### src/rtl/uart_pkg.sv
`default_nettype none
// ============================================================================
// Module      : uart_pkg
// Description : Shared definitions for the parametrised UART receiver:
//               parity mode constants, receive FSM state encoding, baud tick
//               divider calculation and FIFO entry width helper.
// Revision    : 1.0 - initial release
// ============================================================================
package uart_pkg;

    // Parity modes selected by the PARITY parameter
    localparam int PAR_NONE = 0;
    localparam int PAR_ODD  = 1;
    localparam int PAR_EVEN = 2;

    // Receive FSM state encoding
    typedef enum logic [2:0] {
        ST_IDLE   = 3'd0,
        ST_START  = 3'd1,
        ST_DATA   = 3'd2,
        ST_PARITY = 3'd3,
        ST_STOP   = 3'd4,
        ST_BREAK  = 3'd5
    } rx_state_t;

    // Clocks per oversample tick, rounded to nearest
    function automatic int calc_div(input longint clk_freq, input longint baud,
                                    input longint oversample);
        longint den;
        den = baud * oversample;
        return int'((clk_freq + den / 2) / den);
    endfunction

    // FIFO entry carries {ferr, perr, data}
    function automatic int entry_width(input int data_bits);
        return data_bits + 2;
    endfunction

endpackage
`default_nettype wire

### src/rtl/uart_sync_fifo.sv
`default_nettype none
// ============================================================================
// Module      : uart_sync_fifo
// Description : Small synchronous FIFO with full/empty flags. Push and pop may
//               occur in the same cycle; a push into a full FIFO is accepted
//               only when a pop frees a slot in that cycle. The head entry is
//               read directly from storage (no bypass from push to head).
// Ports       : clk, rst        - clock, synchronous active-high reset
//               push, push_data - write request and data
//               pop             - read request (ignored when empty)
//               head            - entry at the FIFO head
//               full, empty     - occupancy flags
// Revision    : 1.0 - initial release
// ============================================================================
module uart_sync_fifo #(
    parameter int WIDTH = 10,
    parameter int DEPTH = 4
) (
    input  logic             clk,
    input  logic             rst,
    input  logic             push,
    input  logic [WIDTH-1:0] push_data,
    input  logic             pop,
    output logic [WIDTH-1:0] head,
    output logic             full,
    output logic             empty
);

    localparam int PTR_W = (DEPTH > 1) ? $clog2(DEPTH) : 1;
    localparam int CNT_W = $clog2(DEPTH + 1);
    localparam logic [CNT_W-1:0] C_DEPTH = CNT_W'(DEPTH);

    logic [WIDTH-1:0] r_mem [DEPTH];
    logic [PTR_W-1:0] r_wr_ptr;
    logic [PTR_W-1:0] r_rd_ptr;
    logic [CNT_W-1:0] r_count;
    logic             w_do_pop;
    logic             w_do_push;

    assign empty     = (r_count == '0);
    assign full      = (r_count == C_DEPTH);
    assign w_do_pop  = pop && !empty;
    assign w_do_push = push && (!full || w_do_pop);
    assign head      = r_mem[r_rd_ptr];

    // Storage is cleared on reset so the head reads zero until first write.
    // DEPTH is a power of two, so pointers wrap naturally.
    always_ff @(posedge clk) begin
        if (rst) begin
            r_wr_ptr <= '0;
            r_rd_ptr <= '0;
            r_count  <= '0;
            for (int i = 0; i < DEPTH; i++) begin
                r_mem[i] <= '0;
            end
        end else begin
            if (w_do_push) begin
                r_mem[r_wr_ptr] <= push_data;
                r_wr_ptr        <= r_wr_ptr + 1'b1;
            end
            if (w_do_pop) begin
                r_rd_ptr <= r_rd_ptr + 1'b1;
            end
            case ({w_do_push, w_do_pop})
                2'b10:   r_count <= r_count + 1'b1;
                2'b01:   r_count <= r_count - 1'b1;
                default: r_count <= r_count;
            endcase
        end
    end

endmodule
`default_nettype wire

### src/rtl/uart_rx_param.sv
`default_nettype none
// ============================================================================
// Module      : uart_rx_param
// Description : Parametrised oversampling UART receiver. 3-sample majority
//               vote per bit, optional odd/even parity, 1 or 2 stop bits,
//               framing/parity error flags, break detection, and an output
//               FIFO presented as a valid/ready stream.
// Ports       : clk, rst      - clock, synchronous active-high reset
//               rx            - asynchronous serial input, idle high
//               m_data        - payload at FIFO head
//               m_perr/m_ferr - parity / framing error of head entry
//               m_valid       - head entry available
//               m_ready       - consumer accepts head entry
//               overrun       - sticky, frame dropped on full FIFO
//               overrun_clr   - clears overrun (set wins)
//               break_det     - one-cycle pulse on break detection
// Revision    : 1.0 - initial release
// ============================================================================
module uart_rx_param
    import uart_pkg::*;
#(
    parameter int CLK_FREQ   = 50_000_000,
    parameter int BAUD       = 115200,
    parameter int OVERSAMPLE = 16,
    parameter int DATA_BITS  = 8,
    parameter int PARITY     = 0,
    parameter int STOP_BITS  = 1,
    parameter int FIFO_DEPTH = 4
) (
    input  logic                 clk,
    input  logic                 rst,
    input  logic                 rx,
    output logic [DATA_BITS-1:0] m_data,
    output logic                 m_perr,
    output logic                 m_ferr,
    output logic                 m_valid,
    input  logic                 m_ready,
    output logic                 overrun,
    input  logic                 overrun_clr,
    output logic                 break_det
);

    localparam int DIV      = calc_div(longint'(CLK_FREQ), longint'(BAUD),
                                       longint'(OVERSAMPLE));
    localparam int DIV_W    = (DIV > 1) ? $clog2(DIV) : 1;
    localparam int OS_W     = $clog2(OVERSAMPLE);
    localparam int BIT_CLKS = DIV * OVERSAMPLE;
    localparam int HI_W     = $clog2(BIT_CLKS + 1);
    localparam int BCNT_W   = $clog2(DATA_BITS);
    localparam int ENTRY_W  = entry_width(DATA_BITS);

    localparam logic [DIV_W-1:0]  C_DIV_LAST = DIV_W'(DIV - 1);
    localparam logic [OS_W-1:0]   C_OS_LAST  = OS_W'(OVERSAMPLE - 1);
    // Counter value at the tick that is the Nth tick since the bit start
    // is N-1, so these select ticks OS/2-1, OS/2 and OS/2+1.
    localparam logic [OS_W-1:0]   C_SMP0     = OS_W'(OVERSAMPLE / 2 - 2);
    localparam logic [OS_W-1:0]   C_SMP1     = OS_W'(OVERSAMPLE / 2 - 1);
    localparam logic [OS_W-1:0]   C_SMP2     = OS_W'(OVERSAMPLE / 2);
    localparam logic [HI_W-1:0]   C_HI_LAST  = HI_W'(BIT_CLKS - 1);
    localparam logic [BCNT_W-1:0] C_BIT_LAST = BCNT_W'(DATA_BITS - 1);
    localparam logic              C_STOP_LAST = (STOP_BITS == 2);

    // ------------------------------------------------------------------
    // Input synchroniser and edge detect (all idle-high on reset)
    // ------------------------------------------------------------------
    logic r_sync1;
    logic r_sync2;
    logic r_rx_prev;
    logic w_rx;
    logic w_fall;

    always_ff @(posedge clk) begin
        if (rst) begin
            r_sync1   <= 1'b1;
            r_sync2   <= 1'b1;
            r_rx_prev <= 1'b1;
        end else begin
            r_sync1   <= rx;
            r_sync2   <= r_sync1;
            r_rx_prev <= r_sync2;
        end
    end

    assign w_rx   = r_sync2;
    assign w_fall = r_rx_prev & ~r_sync2;

    // ------------------------------------------------------------------
    // Receiver state
    // ------------------------------------------------------------------
    rx_state_t            r_state;
    logic                 r_armed;
    logic [HI_W-1:0]      r_high_cnt;
    logic [DIV_W-1:0]     r_div_cnt;
    logic [OS_W-1:0]      r_os_cnt;
    logic                 r_s0;
    logic                 r_s1;
    logic [DATA_BITS-1:0] r_data;
    logic [BCNT_W-1:0]    r_bit_cnt;
    logic                 r_stop_cnt;
    logic                 r_perr;
    logic                 r_ferr;
    logic                 r_par_zero;
    logic                 r_break_det;
    logic                 r_overrun;

    logic                 w_tick;
    logic                 w_decide;
    logic                 w_maj;
    logic                 w_par_exp;
    logic                 w_break;
    logic                 w_push;
    logic [ENTRY_W-1:0]   w_entry;
    logic [ENTRY_W-1:0]   w_head;
    logic                 w_full;
    logic                 w_empty;
    logic                 w_pop;

    assign w_tick   = (r_div_cnt == C_DIV_LAST);
    // Bit decision happens on the third sample tick, using the two stored
    // samples plus the live synchronised line value.
    assign w_decide = w_tick && (r_os_cnt == C_SMP2);
    assign w_maj    = (r_s0 & r_s1) | (r_s0 & w_rx) | (r_s1 & w_rx);

    // Expected parity bit: even mode makes the total count of ones even
    assign w_par_exp = (PARITY == PAR_ODD) ? ~^r_data : ^r_data;

    // Break is judged on the first stop bit: all-zero payload, zero parity
    // bit (or no parity) and a low stop sample.
    assign w_break  = (r_stop_cnt == 1'b0) && (r_data == '0) && r_par_zero && !w_maj;

    assign w_push   = (r_state == ST_STOP) && w_decide && !w_break
                      && (r_stop_cnt == C_STOP_LAST);
    assign w_entry  = {r_ferr | ~w_maj, r_perr, r_data};
    assign w_pop    = !w_empty && m_ready;

    always_ff @(posedge clk) begin
        if (rst) begin
            r_state     <= ST_IDLE;
            r_armed     <= 1'b0;
            r_high_cnt  <= '0;
            r_div_cnt   <= '0;
            r_os_cnt    <= '0;
            r_s0        <= 1'b1;
            r_s1        <= 1'b1;
            r_data      <= '0;
            r_bit_cnt   <= '0;
            r_stop_cnt  <= 1'b0;
            r_perr      <= 1'b0;
            r_ferr      <= 1'b0;
            r_par_zero  <= 1'b1;
            r_break_det <= 1'b0;
        end else begin
            r_break_det <= 1'b0;

            // Free-running tick/oversample counters; realigned on start edge
            if (w_tick) begin
                r_div_cnt <= '0;
                r_os_cnt  <= (r_os_cnt == C_OS_LAST) ? '0 : r_os_cnt + 1'b1;
                if (r_os_cnt == C_SMP0) r_s0 <= w_rx;
                if (r_os_cnt == C_SMP1) r_s1 <= w_rx;
            end else begin
                r_div_cnt <= r_div_cnt + 1'b1;
            end

            case (r_state)
                ST_IDLE: begin
                    if (!r_armed) begin
                        // Require one full bit time of idle line first
                        if (!w_rx) begin
                            r_high_cnt <= '0;
                        end else if (r_high_cnt == C_HI_LAST) begin
                            r_armed    <= 1'b1;
                            r_high_cnt <= '0;
                        end else begin
                            r_high_cnt <= r_high_cnt + 1'b1;
                        end
                    end else if (w_fall) begin
                        r_state    <= ST_START;
                        r_div_cnt  <= '0;
                        r_os_cnt   <= '0;
                        r_bit_cnt  <= '0;
                        r_stop_cnt <= 1'b0;
                        r_perr     <= 1'b0;
                        r_ferr     <= 1'b0;
                        r_par_zero <= 1'b1;
                    end
                end

                ST_START: begin
                    if (w_decide) begin
                        r_state <= w_maj ? ST_IDLE : ST_DATA;
                    end
                end

                ST_DATA: begin
                    if (w_decide) begin
                        r_data <= {w_maj, r_data[DATA_BITS-1:1]};
                        if (r_bit_cnt == C_BIT_LAST) begin
                            r_state <= (PARITY != PAR_NONE) ? ST_PARITY : ST_STOP;
                        end else begin
                            r_bit_cnt <= r_bit_cnt + 1'b1;
                        end
                    end
                end

                ST_PARITY: begin
                    if (w_decide) begin
                        r_perr     <= (w_maj != w_par_exp);
                        r_par_zero <= ~w_maj;
                        r_state    <= ST_STOP;
                    end
                end

                ST_STOP: begin
                    if (w_decide) begin
                        if (w_break) begin
                            r_state     <= ST_BREAK;
                            r_break_det <= 1'b1;
                            r_high_cnt  <= '0;
                        end else if (r_stop_cnt == C_STOP_LAST) begin
                            r_state <= ST_IDLE;
                        end else begin
                            r_ferr     <= r_ferr | ~w_maj;
                            r_stop_cnt <= 1'b1;
                        end
                    end
                end

                ST_BREAK: begin
                    if (!w_rx) begin
                        r_high_cnt <= '0;
                    end else if (r_high_cnt == C_HI_LAST) begin
                        r_state    <= ST_IDLE;
                        r_high_cnt <= '0;
                    end else begin
                        r_high_cnt <= r_high_cnt + 1'b1;
                    end
                end

                default: r_state <= ST_IDLE;
            endcase
        end
    end

    // Sticky overrun: a push into a full FIFO that is not popping drops the
    // frame. Setting takes priority over clearing.
    always_ff @(posedge clk) begin
        if (rst) begin
            r_overrun <= 1'b0;
        end else if (w_push && w_full && !w_pop) begin
            r_overrun <= 1'b1;
        end else if (overrun_clr) begin
            r_overrun <= 1'b0;
        end
    end

    uart_sync_fifo #(
        .WIDTH (ENTRY_W),
        .DEPTH (FIFO_DEPTH)
    ) u_fifo (
        .clk       (clk),
        .rst       (rst),
        .push      (w_push),
        .push_data (w_entry),
        .pop       (w_pop),
        .head      (w_head),
        .full      (w_full),
        .empty     (w_empty)
    );

    assign m_data    = w_head[DATA_BITS-1:0];
    assign m_perr    = w_head[DATA_BITS];
    assign m_ferr    = w_head[DATA_BITS+1];
    assign m_valid   = ~w_empty;
    assign overrun   = r_overrun;
    assign break_det = r_break_det;

endmodule
`default_nettype wire
### config.mk
export PLATFORM = asap7
export DESIGN_NAME = uart_rx_param
export DESIGN_NICKNAME = d
export VERILOG_FILES = /design/src/rtl/uart_pkg.sv /design/src/rtl/uart_sync_fifo.sv /design/src/rtl/uart_rx_param.sv
export SDC_FILE = /design/constraint.sdc
export NUM_CORES = 1
export LEC_CHECK = 0
export BUFFER_PORTS_ARGS = -buffer_cell BUFx2_ASAP7_75t_R
export CAP_MARGIN = 5
export CORE_ASPECT_RATIO = 0.9
export CORE_UTILIZATION = 40
export CORNER = BC
export CTS_BUF_LIST = BUFx16f_ASAP7_75t_R
export DETAILED_ROUTE_END_ITERATION = 12
export PLACE_DENSITY = 0.58
export SYNTH_ARGS = -nofsm -noshare
export SYNTH_HDL_FRONTEND = slang
export SYNTH_HIERARCHICAL = 1
export SYNTH_MINIMUM_KEEP_SIZE = 0
export SYNTH_SLANG_ARGS = --single-unit
### constraint.sdc
# times in ps, capacitances in fF
create_clock -name clk -period 365 [get_ports clk]
set_input_delay 73 -clock clk [delete_from_list [all_inputs] [get_ports clk]]
set_output_delay 73 -clock clk [all_outputs]
set_load 2 [all_outputs]
After elaboration in Yosys (flattened, before gate mapping)
Memories as Yosys holds them, arrays and structs flattened. A register that Yosys moved wholly into a read port is not among the register bits.
Index checks and enable logic that the tools add are counted.

operators by class
  $add $sub $neg = 8
  eq/ne operators = 31
  multiplexer cells = 66
  bitwise gates (word level) = 13
  reduce and logical (&&, ||, !) cells = 39

operators by type and width
  kind                 number
  $mux 3               15
  $mux 9               5
  $ne 2x2->1 const B   14
  $pmux 9 s3           1
  $mux 1               24
  $mux 4               5
  $mux 5               4
  $pmux 3 s6           1
  $eq 3x3->1 const B   4
  $logic_and 1x1->1    12
  $pmux 3 s2           2
  $mux 10              1
  $reduce_and 10->1    1
  $reduce_and 5->1     2
  $reduce_bool 2->1    5
  $reduce_or 10->1     1
  $add 9x1->9 const B  1
  $eq 9x9->1 const B   1
  $eq 4x3->1 const B   2
  $eq 4x4->1 const B   2
  $logic_not 8->1      1
  $mux 2               4
  $pmux 1 s2           4
  $reduce_and 4->1     2
  other kinds (23)     43

word-level totals
  bits in registers = 51
  memory bits (writable) = 40
  input bits = 5
  output and inout bits = 13
  logic and storage cells = 179
  memories kept = 1

memories
  name          words  width  rd ports  clocked after Yosys merged registers in  wr ports  RTL line              source
  u_fifo.r_mem  4      10     1         1                                        4         uart_sync_fifo.sv:33  logic [WIDTH-1:0] r_mem [DEPTH];

Logic depth before layout (Yosys ltp)
Gate-level depths: netlist (run 1).

  word-level depth = 14
  depth in mapped cells = 10
  gate-level depth less buffers = 8

Modules after synthesis
The synthesis (run 1) kept the hierarchy.

modules (own cells, without submodules)
  module          times used  cells each  area an instance (sq um)  seq. area each (sq um)
  uart_sync_fifo  1           303         37.573                    14.288
  uart_rx_param   1           243         31.726                    12.539

Worst setup path after synthesis (run 1)
No wires, ideal clock.

  path kind = reg-to-reg
  start = register r_sync2
  end = memory u_fifo.r_mem[2][0]
  library setup time = 15.1 ps
  arrival = 239.0 ps
  data required time = 349.9 ps
  slack = 110.9 ps
  cell stages (with the launch flop) = 9
  path buffers = 1
  clock period less this slack = 254.1 ps
  path through = DFFHQNx1 -> MAJx2 -> AND5x1 -> AOI21x1 -> AND2x2 -> BUFx3 -> OA211x2 -> NAND2x1 -> AO21x2

RTL lines
  what                    RTL line              source
  start, declared         uart_rx_param.sv:67   logic r_sync2;
  start signal, assigned  uart_rx_param.sv:79   r_sync2 <= r_sync1;
  end, declared           uart_sync_fifo.sv:33

==> metrics.yaml, run 1 <==
drt:
  drtIter0Drc: 86
  via_per_inst: 7.099
  vias: 4579
  finalWirelength_um: 1233
  ant_nets: 0
  drc_errors: 0
  routedWlPerCell_um: 1.912
  drtPass1Iterations: 4
logic_synthesis:
  ys_seq_area_share_pct: 38.71
  syn_area_per_cell_um2: 0.1269
  synth_nets: 551
  synth_comb_area_leader: "simple AND/OR/NAND/NOR gates"
  netlist_instances: 546
  synth_area_leader_cell: "DFFHQNx1"
  synth_cell_type_count: 40
  yosysWarnings: 33
  synthXorXnorAreaFrac_pct: 4.860
  yosys.area_share.simple_pct: 29.85
  ys_top_cells_by_area: "DFFHQNx1 39%, NOR2x1 7.8%, AO21x2 4.4%"
  yosys.area_share.adder_pct: 0.1894
  ys_ff_latch: 92
  synth_compound_area_share_pct: 18.58
  netlist.area_leader.share_pct: 38.71
  syn-cell-area_um2: 69.30
timing:
  tns_ps: 0
  timing.final.crit_share_pct: 82.79
  fmax_ghz: 3.309
  hold_violations: 0
  tightestPinTransition_ps: 128.9
  rsz0062_at_grt: "false"
  setup_viol: 0
  clock_skew_ps: 2.840
  relSlewSlack_pct: 59.73
  slew_viol_final: 0
  period_needed_ps: 302.2
global_route:
  grt_max_degree: 44
  overflow: 0
  grt_first_pass_wirelength_um: 2022
  grt.total_usage_pct: 6.867
  grt_pass1_vias: 4213
finish:
  n_fill_cell: 842
  nNetsFinal: 555
  diodes: 0
  drive_gt1_share_pct: 27.93
  final_util_pct: 44.99
  synthToLayoutAreaGrowth_pct: 9.046
worst_setup_path:
  crit_type: "reg2out"
  crit_fanout: 11
  regToRegSetupSlack_ps: 75
  critPathLaunchType: "register"
  crit_path_end_kind: "primary output"
  arrival_ps: 229
  required_ps: 292
job:
  cap_violations: 0
clocking:
  numCtsBuffers: 9
  cts_tree: "built"
  root_buffer: "BUFx16f"
  clk_pin_slew_ps: 10
  cts_buffer_depth: 2
  clk-insertion-delay-late_ps: 39
  cts_hold_buf: 0
  htree_num_levels: 3
  clkSinkCount: 92
  post-cts-setup-buffers: 0
  cts_resized: 0
die:
  core_area_um2: 168.0
  die_y_um: 14.49
  io_pins: 18
  die_w_um: 15.87
  dieArea_um2: 230.0
  rows: 45
  start_util_pct: 41.26
worst_hold_path:
  hp-class: "reg2reg"
placement:
  dpl.hpwl_um: 840.7
  gp_congestion: 0.5296
  io_buffers: 17
power:
  max-vdd-ir-drop_mv: 4.213
  p_per_area_nw_per_um2: 12700
  p_leak_nw: 50.20
status:
  status: "complete, no violations"
==> critical path, cell delays in order, from the launching register on <==
cell	delay [ps]
DFFHQNx1	65
INVx1	42
OA211x2	43
AO21x1	17
BUFx2	17
==> synth_stat cells <==
library cell	n
AND2x2	17
AND3x1	34
AND4x1	26
AND4x2	1
AND5x1	2
AO21x1	28
AO21x2	30
AO22x1	10
AOI211x1	2
AOI21x1	4
AOI221x1	1
BUFx2	16
BUFx3	8
BUFx6f	5
DFFHQNx1	92
INVx1	61
INVx2	1
INVx4	1
MAJx2	1
NAND2x1	34
NAND2x2	1
NAND3x1	1
NOR2x1	62
NOR2x2	1
NOR3x1	1
OA211x2	24
OA21x2	7
OA22x2	1
OA33x2	1
OAI21x1	8
OAI22x1	2
OR2x2	5
OR2x6	1
OR3x1	16
OR3x2	1
OR4x1	8
OR4x2	3
OR5x1	8
XNOR2x2	13
XOR2x2	8
==> area by class of cell <==
type / instances / area [µm²] / share of cell area [%]
tap: 90 / 2.624 / 3.473
clock inverter: 6 / 1.239 / 1.640
inverter: 63 / 2.814 / 3.724
multi-input combinational: 362 / 37.06 / 49.05
clock buffer: 10 / 3.208 / 4.245
sequential: 92 / 26.83 / 35.50
timing repair buffer: 22 / 1.793 / 2.373
==> placed cells by master (no fill, tap or decap), types with 7 or more instances in the layout <==
cell type / n
AO22x1: 10
INVx1: 61
OA211x2: 24
BUFx16f: 10
NAND2x1: 34
AO21x2: 30
BUFx2: 17
OR3x1: 16
OAI21x1: 8
NOR2x1: 62
AND4x1: 26
AND3x1: 34
AO21x1: 28
DFFHQNx1: 92
AND2x2: 17
OR4x1: 8
OA21x2: 7
XNOR2x2: 13
OR5x1: 8
XOR2x2: 8
==> where the power goes <==
group          switching [mW]  internal [mW]
logic                  0.0575         0.0488
clock network           0.176          0.261
registers              0.0177          0.398
==> through the flow <==
| stage | cells | hold WS, ps | setup slack [ps] | area [µm²] | power [mW] |
|---|---|---|---|---|---|
| floorplan | 546 | 30.38 | 110.9 | 69.30 | 0.5286 |
| global placement | 629 | 31.46 | 79.93 | 71.12 | 0.5321 |
| detailed placement | 629 | 30.90 | 74.63 | 71.12 | 0.5331 |
| CTS | 645 | 31.47 | 64.96 | 75.57 | 0.9659 |
| global route | 645 | 32.67 | 56.49 | 75.57 | 0.9828 |
| finish | 645 | 31.35 | 62.81 | 75.57 | 0.9595 |
==> logic make-up (layout without fill, tap and decap cells) <==
group | after synthesis | count (layout)
buffers and inverters | 92 | 101
flip-flops | 92 | 92
AO/OA/AOI/OAI | 118 | 118
XOR/XNOR | 21 | 21
AND/OR/NAND/NOR | 222 | 222
adder cells (fa/ha/maj) | 1 | 1
==> metal layers <==
| layer | vias to the layer above | track usage [%] | wire [µm] |
|---|---|---|---|
| M6 | 0 | 0 | 0 |
| M3 | 176 | 13.00 | 580 |
| M4 | 24 | 2.364 | 86 |
| M1 | 1879 | - | - |
| M2 | 2500 | 16.86 | 549 |
| M7 | - | 0 | 0 |
| M5 | 0 | 1.317 | 17 |
==> sequential cells by signal, indices dropped and copies added (netlist names), named ones only <==
name and count:
u_fifo/r_rd_ptr 2, r_rx_prev 1, r_div_cnt 5, r_armed 1
r_high_cnt 9, r_ferr 1, r_s0 1, u_fifo/r_count 3
u_fifo/r_wr_ptr 2, r_par_zero 1, overrun 1, break_det 1
r_sync2 1, r_bit_cnt 3, r_sync1 1, r_state 3
u_fifo/r_mem 40, r_data 8, r_perr 1, r_s1 1
r_os_cnt 4
==> worst paths after layout <==
path,start,end,cells past startpoint
max reg2reg,r_sync2,u_fifo/r_mem[1][6],8
max,register,m_data[2],4
min reg2reg,r_sync1,r_sync2,1
min,r_sync1,r_sync2,1
Note: power is estimated with default switching activity, not from simulation.
==> inputs of run 2 (changes only) <==
--- a/config.mk
+++ b/config.mk
@@ -5,6 +5,7 @@
 export SDC_FILE = /design/constraint.sdc
 export NUM_CORES = 1
 export LEC_CHECK = 0
+export ABC_AREA = 1
 export BUFFER_PORTS_ARGS = -buffer_cell BUFx2_ASAP7_75t_R
 export CAP_MARGIN = 5
 export CORE_ASPECT_RATIO = 0.9
@@ -12,7 +13,7 @@
 export CORNER = BC
 export CTS_BUF_LIST = BUFx16f_ASAP7_75t_R
 export DETAILED_ROUTE_END_ITERATION = 12
-export PLACE_DENSITY = 0.58
+export PLACE_DENSITY = 0.6
 export SYNTH_ARGS = -nofsm -noshare
 export SYNTH_HDL_FRONTEND = slang
 export SYNTH_HIERARCHICAL = 1
==> constraint.sdc (replaced) <==
# times in ps, capacitances in fF
create_clock -name clk -period 265 [get_ports clk]
set_input_delay 53 -clock clk [delete_from_list [all_inputs] [get_ports clk]]
set_output_delay 53 -clock clk [all_outputs]
set_load 2 [all_outputs]
==> run 2 against run 1 <==
Net effect: total power is 29% higher; worst hold slack worse by 1.1 ps; flip-flop and latch count did not move; design area rose by 8.4%; utilization rose by 0.44 points; critical path depth grew 5; via count increased by 1.6%; sequential power increased by 31%; die area increased by 4.6%; final cell count up 8.1%; clock power is 39% higher; worst setup slack got worse by 53 ps.
==> metrics.yaml, run 2 <==
clocking:
  root_buffer: "BUFx16f"
  cts_resized: 0  # unchanged
  cts_buffer_depth: 2  # unchanged
  cts_tree: "built"
  clk_pin_slew_ps: 10  # about the same
  clk-insertion-delay-late_ps: 39  # about the same
  clkSinkCount: 92  # unchanged
  cts_hold_buf: 0  # unchanged
  numCtsBuffers: 9  # unchanged
  post-cts-setup-buffers: 0  # unchanged
  htree_num_levels: 3  # unchanged
drt:
  vias: 4653  # +1.6%
  drc_errors: 0  # unchanged
  finalWirelength_um: 1219  # -1.1%
  via_per_inst: 6.676  # -6.0%
  routedWlPerCell_um: 1.749  # -8.5%
  ant_nets: 0  # unchanged
  wl_m4_um: 77  # -10%
  wl_m2_um: 532  # -3.1%
  drtPass1Iterations: 4  # unchanged
  drtIter0Drc: 161  # +87%
  wl_m3_um: 588  # +1.4%
die:
  io_pins: 18  # unchanged
  start_util_pct: 40.50  # -0.76 points
  die_w_um: 16.24  # +2.3%
  die_y_um: 14.81  # +2.3%
  rows: 47  # +4.4%
  dieArea_um2: 240.6  # +4.6%
  core_area_um2: 180.2  # +7.3%
finish:
  postLayoutCellArea_um2: 81.88  # +8.4%
  nNetsFinal: 603  # +8.6%
  seq_area_um2: 26.83  # unchanged
  synthToLayoutAreaGrowth_pct: 12.19
  largest_reg_flops: 40  # unchanged
  regMostFlops: "u_fifo/r_mem"
  n_fill_cell: 873  # +3.7%
  layout_commonest_cell: "DFFHQNx1"
  multi_input_area_um2: 41.38  # +12%
  diodes: 0  # unchanged
  final_cell_mix: "92 x DFFHQNx1, 71 x NAND2x1, 69 x INVx1"
  drive_gt1_share_pct: 22.22  # -5.7 points
  top_regs: "u_fifo/r_mem: 40 flops, r_high_cnt: 9 flops, r_data: 8 flops"
timing:
  setup_slack_ps: 9.866  # -52.94 ps
  fmax_ghz: 3.920
  slew_viol_final: 0  # unchanged
  rsz0062_at_grt: "false"
  timing.final.crit_share_pct: 96.28
  relSlewSlack_pct: 65.53  # +5.8 points
  clock_skew_ps: 4.219  # +1.379 ps
  hold_violations: 0  # unchanged
  setup_viol: 0  # unchanged
  period_needed_ps: 255.1
  tightestPinTransition_ps: 110.3  # -18.56 ps
worst_setup_path:
  crit_path_end_kind: "register"
  critPathLaunchType: "register"
  slowest_delay_ps: 41  # -24 ps
  crit_fanout: 10  # -1
  crit_top_cell: "AND2x4"
  r2r_cells: 9  # +1
  arrival_ps: 279  # +50 ps
  cp-endpoint: "u_fifo/r_mem[1][5]"
  crit_path_start: "r_os_cnt[2]"
  crit_type: "reg2reg"
  cpMaxStageDelayCell: "DFFHQNx1"
  regToRegEndpoint: "u_fifo/r_mem[1][5]"
  reg2reg_from: "r_os_cnt[2]"
  cp_cell_sequence: "INVx1, OR3x1, NOR2x2, AND2x4, INVx3, AOI21x1, AND2x4, NAND2x2, OAI22x1"
  required_ps: 289  # -3 ps
  regToRegSetupSlack_ps: 10  # -65 ps
job:
  cap_violations: 0  # unchanged
global_route:
  grt_first_pass_wirelength_um: 2076  # +2.7%
  overflow: 0  # unchanged
  grt.total_usage_pct: 6.599  # -0.27 points
  grt_pass1_vias: 4532  # +7.6%
  grt_max_degree: 21  # -52%
placement:
  place_worst_setup_slack_ps: 14.37  # -60.25 ps
  io_buffers: 17  # unchanged
  placed_cell_area_um2: 77.99  # +9.7%
  gp_congestion: 0.5592  # +5.6%
  dpl.hpwl_um: 914.4  # +8.8%
logic_synthesis:
  yosysWarnings: 33  # unchanged
  ys_ff_latch: 92  # unchanged
  synth_cell_type_count: 31  # -23%
  ys_top_cells_by_area: "DFFHQNx1 37%, NAND2x1 8.6%, AO21x1 7.1%"
  ys_seq_area_share_pct: 36.76  # -2.0 points
  netlist.area_leader.share_pct: 36.76  # -2.0 points
  synth-main-ff-cell: "DFFHQNx1"
  synth_nets: 566  # +2.7%
  yosysMostFrequentCell: "DFFHQNx1"
  synth_area_leader_cell: "DFFHQNx1"
  postSynth.asyncResetShare_pct: 0  # unchanged
  syn_area_per_cell_um2: 0.1301  # +2.5%
  syn-cell-area_um2: 72.99  # +5.3%
  netlist_instances: 561  # +2.7%
  synth_commonest_cells: "92 x DFFHQNx1, 72 x INVx1, 72 x NAND2x1, 59 x AO21x1, 45 x NOR2x1"
worst_hold_path:
  hp-class: "in2reg"
power:
  p_leak_nw: 52.85  # +5.3%
  p_per_area_nw_per_um2: 15090  # +19%
  max-vdd-ir-drop_mv: 6.055  # +44%
  finalPower_mw: 1.236  # +29%
status:
  status: "complete, no violations"
-- run 2: changes by cell type in the layout (fill, tap and decap cells not counted), moves of 18 or more --
cell	change
AND4x1	-22
NOR2x1	-18
BUFx3	+21
AND3x1	-22
AO21x1	+31
AO21x2	-30
NAND2x1	+37
AOI21x1	+34
OA211x2	-23
OAI22x1	+29
-- run 2: layout make-up --
cell class                      count  area share [%]
Tap cell                           94           3.348
Clock inverter                      5          0.4452
Timing Repair Buffer               43           4.434
Sequential cell                    92           32.76
Inverter                           75           4.167
Clock buffer                       11           4.309
Multi-Input combinational cell    377           50.53
-- run 2: per-layer routing --
metal | vias to the layer above | track usage, % | share of wire (%)
M7 | - | 0 | 0
M6 | 0 | 0 | 0
M5 | 0 | 1.535 | 1.7
M4 | 23 | 1.842 | 6.3
M3 | 158 | 12.95 | 48
M2 | 2561 | 15.69 | 44
M1 | 1911 | - | -
-- run 2: worst min path at each step --
stage | startpoint | endpoint | depth (start not counted) | slack, ps
after floorplan | r_sync1 | r_sync2 | 1 | 30
after global placement | r_sync1 | r_sync2 | 1 | 32
after detailed placement | r_sync1 | r_sync2 | 1 | 32
after CTS | rx | r_sync1 | 2 | 28
after global routing | rx | r_sync1 | 2 | 28
final | rx | r_sync1 | 2 | 30
-- run 2: logic make-up after synthesis --
| family | after synthesis | synth area share (%) |
|---|---|---|
| flops | 92 | 36.76 |
| simple gates | 193 | 27.05 |
| compound gates | 162 | 24.61 |
| buf+inv | 92 | 6.792 |
| fa+ha+maj | 1 | 0.1798 |
| xor+xnor | 21 | 4.614 |
-- run 2: critical path: cells and delay by family, from the launching register on --
| kind | cells | cell delay, ps |
|---|---|---|
| AO/OA/AOI/OAI | 2 | 40 |
| buffers and inverters | 2 | 21 |
| flip-flops | 1 | 41 |
| AND/OR/NAND/NOR | 5 | 126 |
-- run 2: where the power goes --
part / switching, mW / internal (mW)
registers: 0.00701 / 0.535
clock network: 0.225 / 0.385
logic: 0.0531 / 0.0310
total: 0.285 / 0.950
-- run 2: per-stage QoR --
step	TNS, ps	utilization [%]	hold WS [ps]	cells
floorplan	-29.64	-	30.38	561
global placement	0	43.27	31.87	681
detailed placement	0	43.27	32.18	681
CTS	0	45.43	28.47	697
global route	0	45.43	28.32	697
finish	0	45.43	30.26	697
==> inputs of run 3 (changes only) <==
--- a/config.mk
+++ b/config.mk
@@ -14,6 +14,7 @@
 export CTS_BUF_LIST = BUFx16f_ASAP7_75t_R
 export DETAILED_ROUTE_END_ITERATION = 12
 export PLACE_DENSITY = 0.6
+export RECOVER_POWER = 100
 export SYNTH_ARGS = -nofsm -noshare
 export SYNTH_HDL_FRONTEND = slang
 export SYNTH_HIERARCHICAL = 1
==> run 3 against run 2 <==
Net effect: register-to-register slack better by 2 ps; final cell count unchanged; largest cell class unchanged; critical endpoint unchanged; non-clock buffer count unchanged; highest routed layer unchanged; flip-flop and latch count unchanged; total power down 0.13%; clock power about the same; count of clock-buffer cells in the layout unchanged; sequential power about the same; utilization down 0.18 points.
==> metrics.yaml, run 3 (same netlist as run 2, synthesis figures left out) <==
timing:
  tightestPinTransition_ps: 110.1  # -0.2232 ps
  relSlewSlack_pct: 65.60  # +0.070 points
  clock_skew_ps: 4.032  # -0.1872 ps
  period_needed_ps: 253.4  # -1.685 ps
  hold_violations: 0  # unchanged
  timing.final.crit_share_pct: 95.64  # -0.64 points
  fmax_ghz: 3.946  # +0.66%
  setup_viol: 0  # unchanged
  rsz0062_at_grt: "false"
  tns_ps: 0  # unchanged
  slew_viol_final: 0  # unchanged
worst_setup_path:
  required_ps: 289  # about the same
  arrival_ps: 277  # -2 ps
  crit_buf_inv: 2  # unchanged
  crit_path_start: "r_os_cnt[2]"
  crit_family: "simple AND/OR/NAND/NOR gates"
  slowest_delay_ps: 41  # about the same
  critPathLaunchType: "register"
  crit_top_cell: "AND2x4"
  crit_type: "reg2reg"
  crit_path_end_kind: "register"
  reg2reg_from: "r_os_cnt[2]"
  cpMaxStageDelayCell: "DFFHQNx1"
  cp_cell_sequence: "INVx1, OR3x1, NOR2x2, AND2x4, INVx3, AOI21x1, AND2x4, NAND2x2, OAI22x1"
  crit_fanout: 10  # unchanged
die:
  die_y_um: 14.81  # unchanged
  rows: 47  # unchanged
  core_area_um2: 180.2  # unchanged
  die_w_um: 16.24  # unchanged
  io_pins: 18  # unchanged
  start_util_pct: 40.50  # unchanged
  dieArea_um2: 240.6  # unchanged
finish:
  final_cell_mix: "92 x DFFHQNx1, 71 x NAND2x1, 69 x INVx1"
  top_regs: "u_fifo/r_mem: 40 flops, r_high_cnt: 9 flops, r_data: 8 flops"
  synthToLayoutAreaGrowth_pct: 11.75
  postLayoutCellArea_um2: 81.56  # -0.39%
  n_fill_cell: 880  # +0.80%
  regMostFlops: "u_fifo/r_mem"
  nNetsFinal: 603  # unchanged
  drive_gt1_share_pct: 21.72  # -0.50 points
  layout_commonest_cell: "DFFHQNx1"
  diodes: 0  # unchanged
  largest_reg_flops: 40  # unchanged
clocking:
  clkSinkCount: 92  # unchanged
  post-cts-setup-buffers: 0  # unchanged
  cts_hold_buf: 0  # unchanged
  root_buffer: "BUFx16f"
  cts_buffer_depth: 2  # unchanged
  cts_tree: "built"
  clk_pin_slew_ps: 10  # about the same
  clk-insertion-delay-late_ps: 39  # about the same
  cts_resized: 0  # unchanged
  htree_num_levels: 3  # unchanged
  numCtsBuffers: 9  # unchanged
power:
  max-vdd-ir-drop_mv: 6.053  # about the same
  finalPower_mw: 1.234  # -0.13%
  p_leak_nw: 52.46  # -0.73%
  pwr-share-seq_pct: 43.9  # about the same
  p_sw_mw: 0.2843  # -0.39%
  combinationalPowerShare_pct: 6.7  # about the same
  p_per_area_nw_per_um2: 15130  # +0.26%
  clkPwrFrac_pct: 49.4  # about the same
  internal_power_mw: 0.9500  # about the same
  netSwitchingFraction_pct: 23.03  # -0.061 points
drt:
  drc_errors: 0  # unchanged
  drtPass1Iterations: 4  # unchanged
  ant_nets: 0  # unchanged
  via_per_inst: 6.694  # +0.28%
  drtIter0Drc: 161  # unchanged
  finalWirelength_um: 1223  # +0.33%
  routedWlPerCell_um: 1.755  # +0.33%
  vias: 4666  # +0.28%
global_route:
  grt.total_usage_pct: 6.599  # unchanged
  grt_first_pass_wirelength_um: 2076  # unchanged
  grt_pass1_vias: 4532  # unchanged
  overflow: 0  # unchanged
  grt_max_degree: 21  # unchanged
status:
  status: "complete, no violations"
placement:
  dpl.hpwl_um: 914.4  # unchanged
  gp_congestion: 0.5592  # unchanged
  placed_cell_area_um2: 77.99  # unchanged
  io_buffers: 17  # unchanged
worst_hold_path:
  hp-class: "in2reg"
  min_from: "rx"
job:
  cap_violations: 0  # unchanged
run 3: worst paths after layout:
kind,depth (start not counted),slack (ps),endpoint
worst max-delay path,9,12,u_fifo/r_mem[1][5]
worst max register to register,9,12,u_fifo/r_mem[1][5]
worst min-delay path,2,30,r_sync1
worst min register to register,1,31,r_sync2
run 3: stage by stage:
stage | hold WS, ps | util [%] | worst slack, ps | cells
finish | 30.27 | 45.26 | 11.55 | 697
global route | 28.32 | 45.26 | 1.553 | 697
CTS | 28.47 | 45.43 | 13.09 | 697
detailed placement | 32.18 | 43.27 | 14.37 | 681
global placement | 31.87 | 43.27 | 18.42 | 681
floorplan | 30.38 | - | -1.674 | 561
run 3: final cells by class:
class,instances,area [µm²],area share [%]
tap,94,2.741,3.361
clock buffer,11,3.528,4.326
sequential,92,26.83,32.89
clock inverter,5,0.3645,0.4469
timing repair buffer,43,3.558,4.362
multi-input combinational,377,41.13,50.43
inverter,75,3.412,4.183
run 3: layer usage:
| metal | track usage (%) | wire length (µm) | vias up |
|---|---|---|---|
| M7 | 0 | 0 | - |
| M5 | 1.535 | 22 | 0 |
| M2 | 15.69 | 541 | 2580 |
| M3 | 12.95 | 590 | 150 |
| M1 | - | - | 1911 |
| M6 | 0 | 0 | 0 |
| M4 | 1.842 | 68 | 25 |
run 3: power by group through the flow:
stage | clock [mW] | sequential [mW] | combinational (mW)
global placement | 0 | 0.557 | 0.0842
detailed placement | 0 | 0.557 | 0.0847
finish | 0.610 | 0.542 | 0.0829
global route | 0.633 | 0.541 | 0.0865
CTS | 0.618 | 0.542 | 0.0849
floorplan | 0 | 0.556 | 0.0733
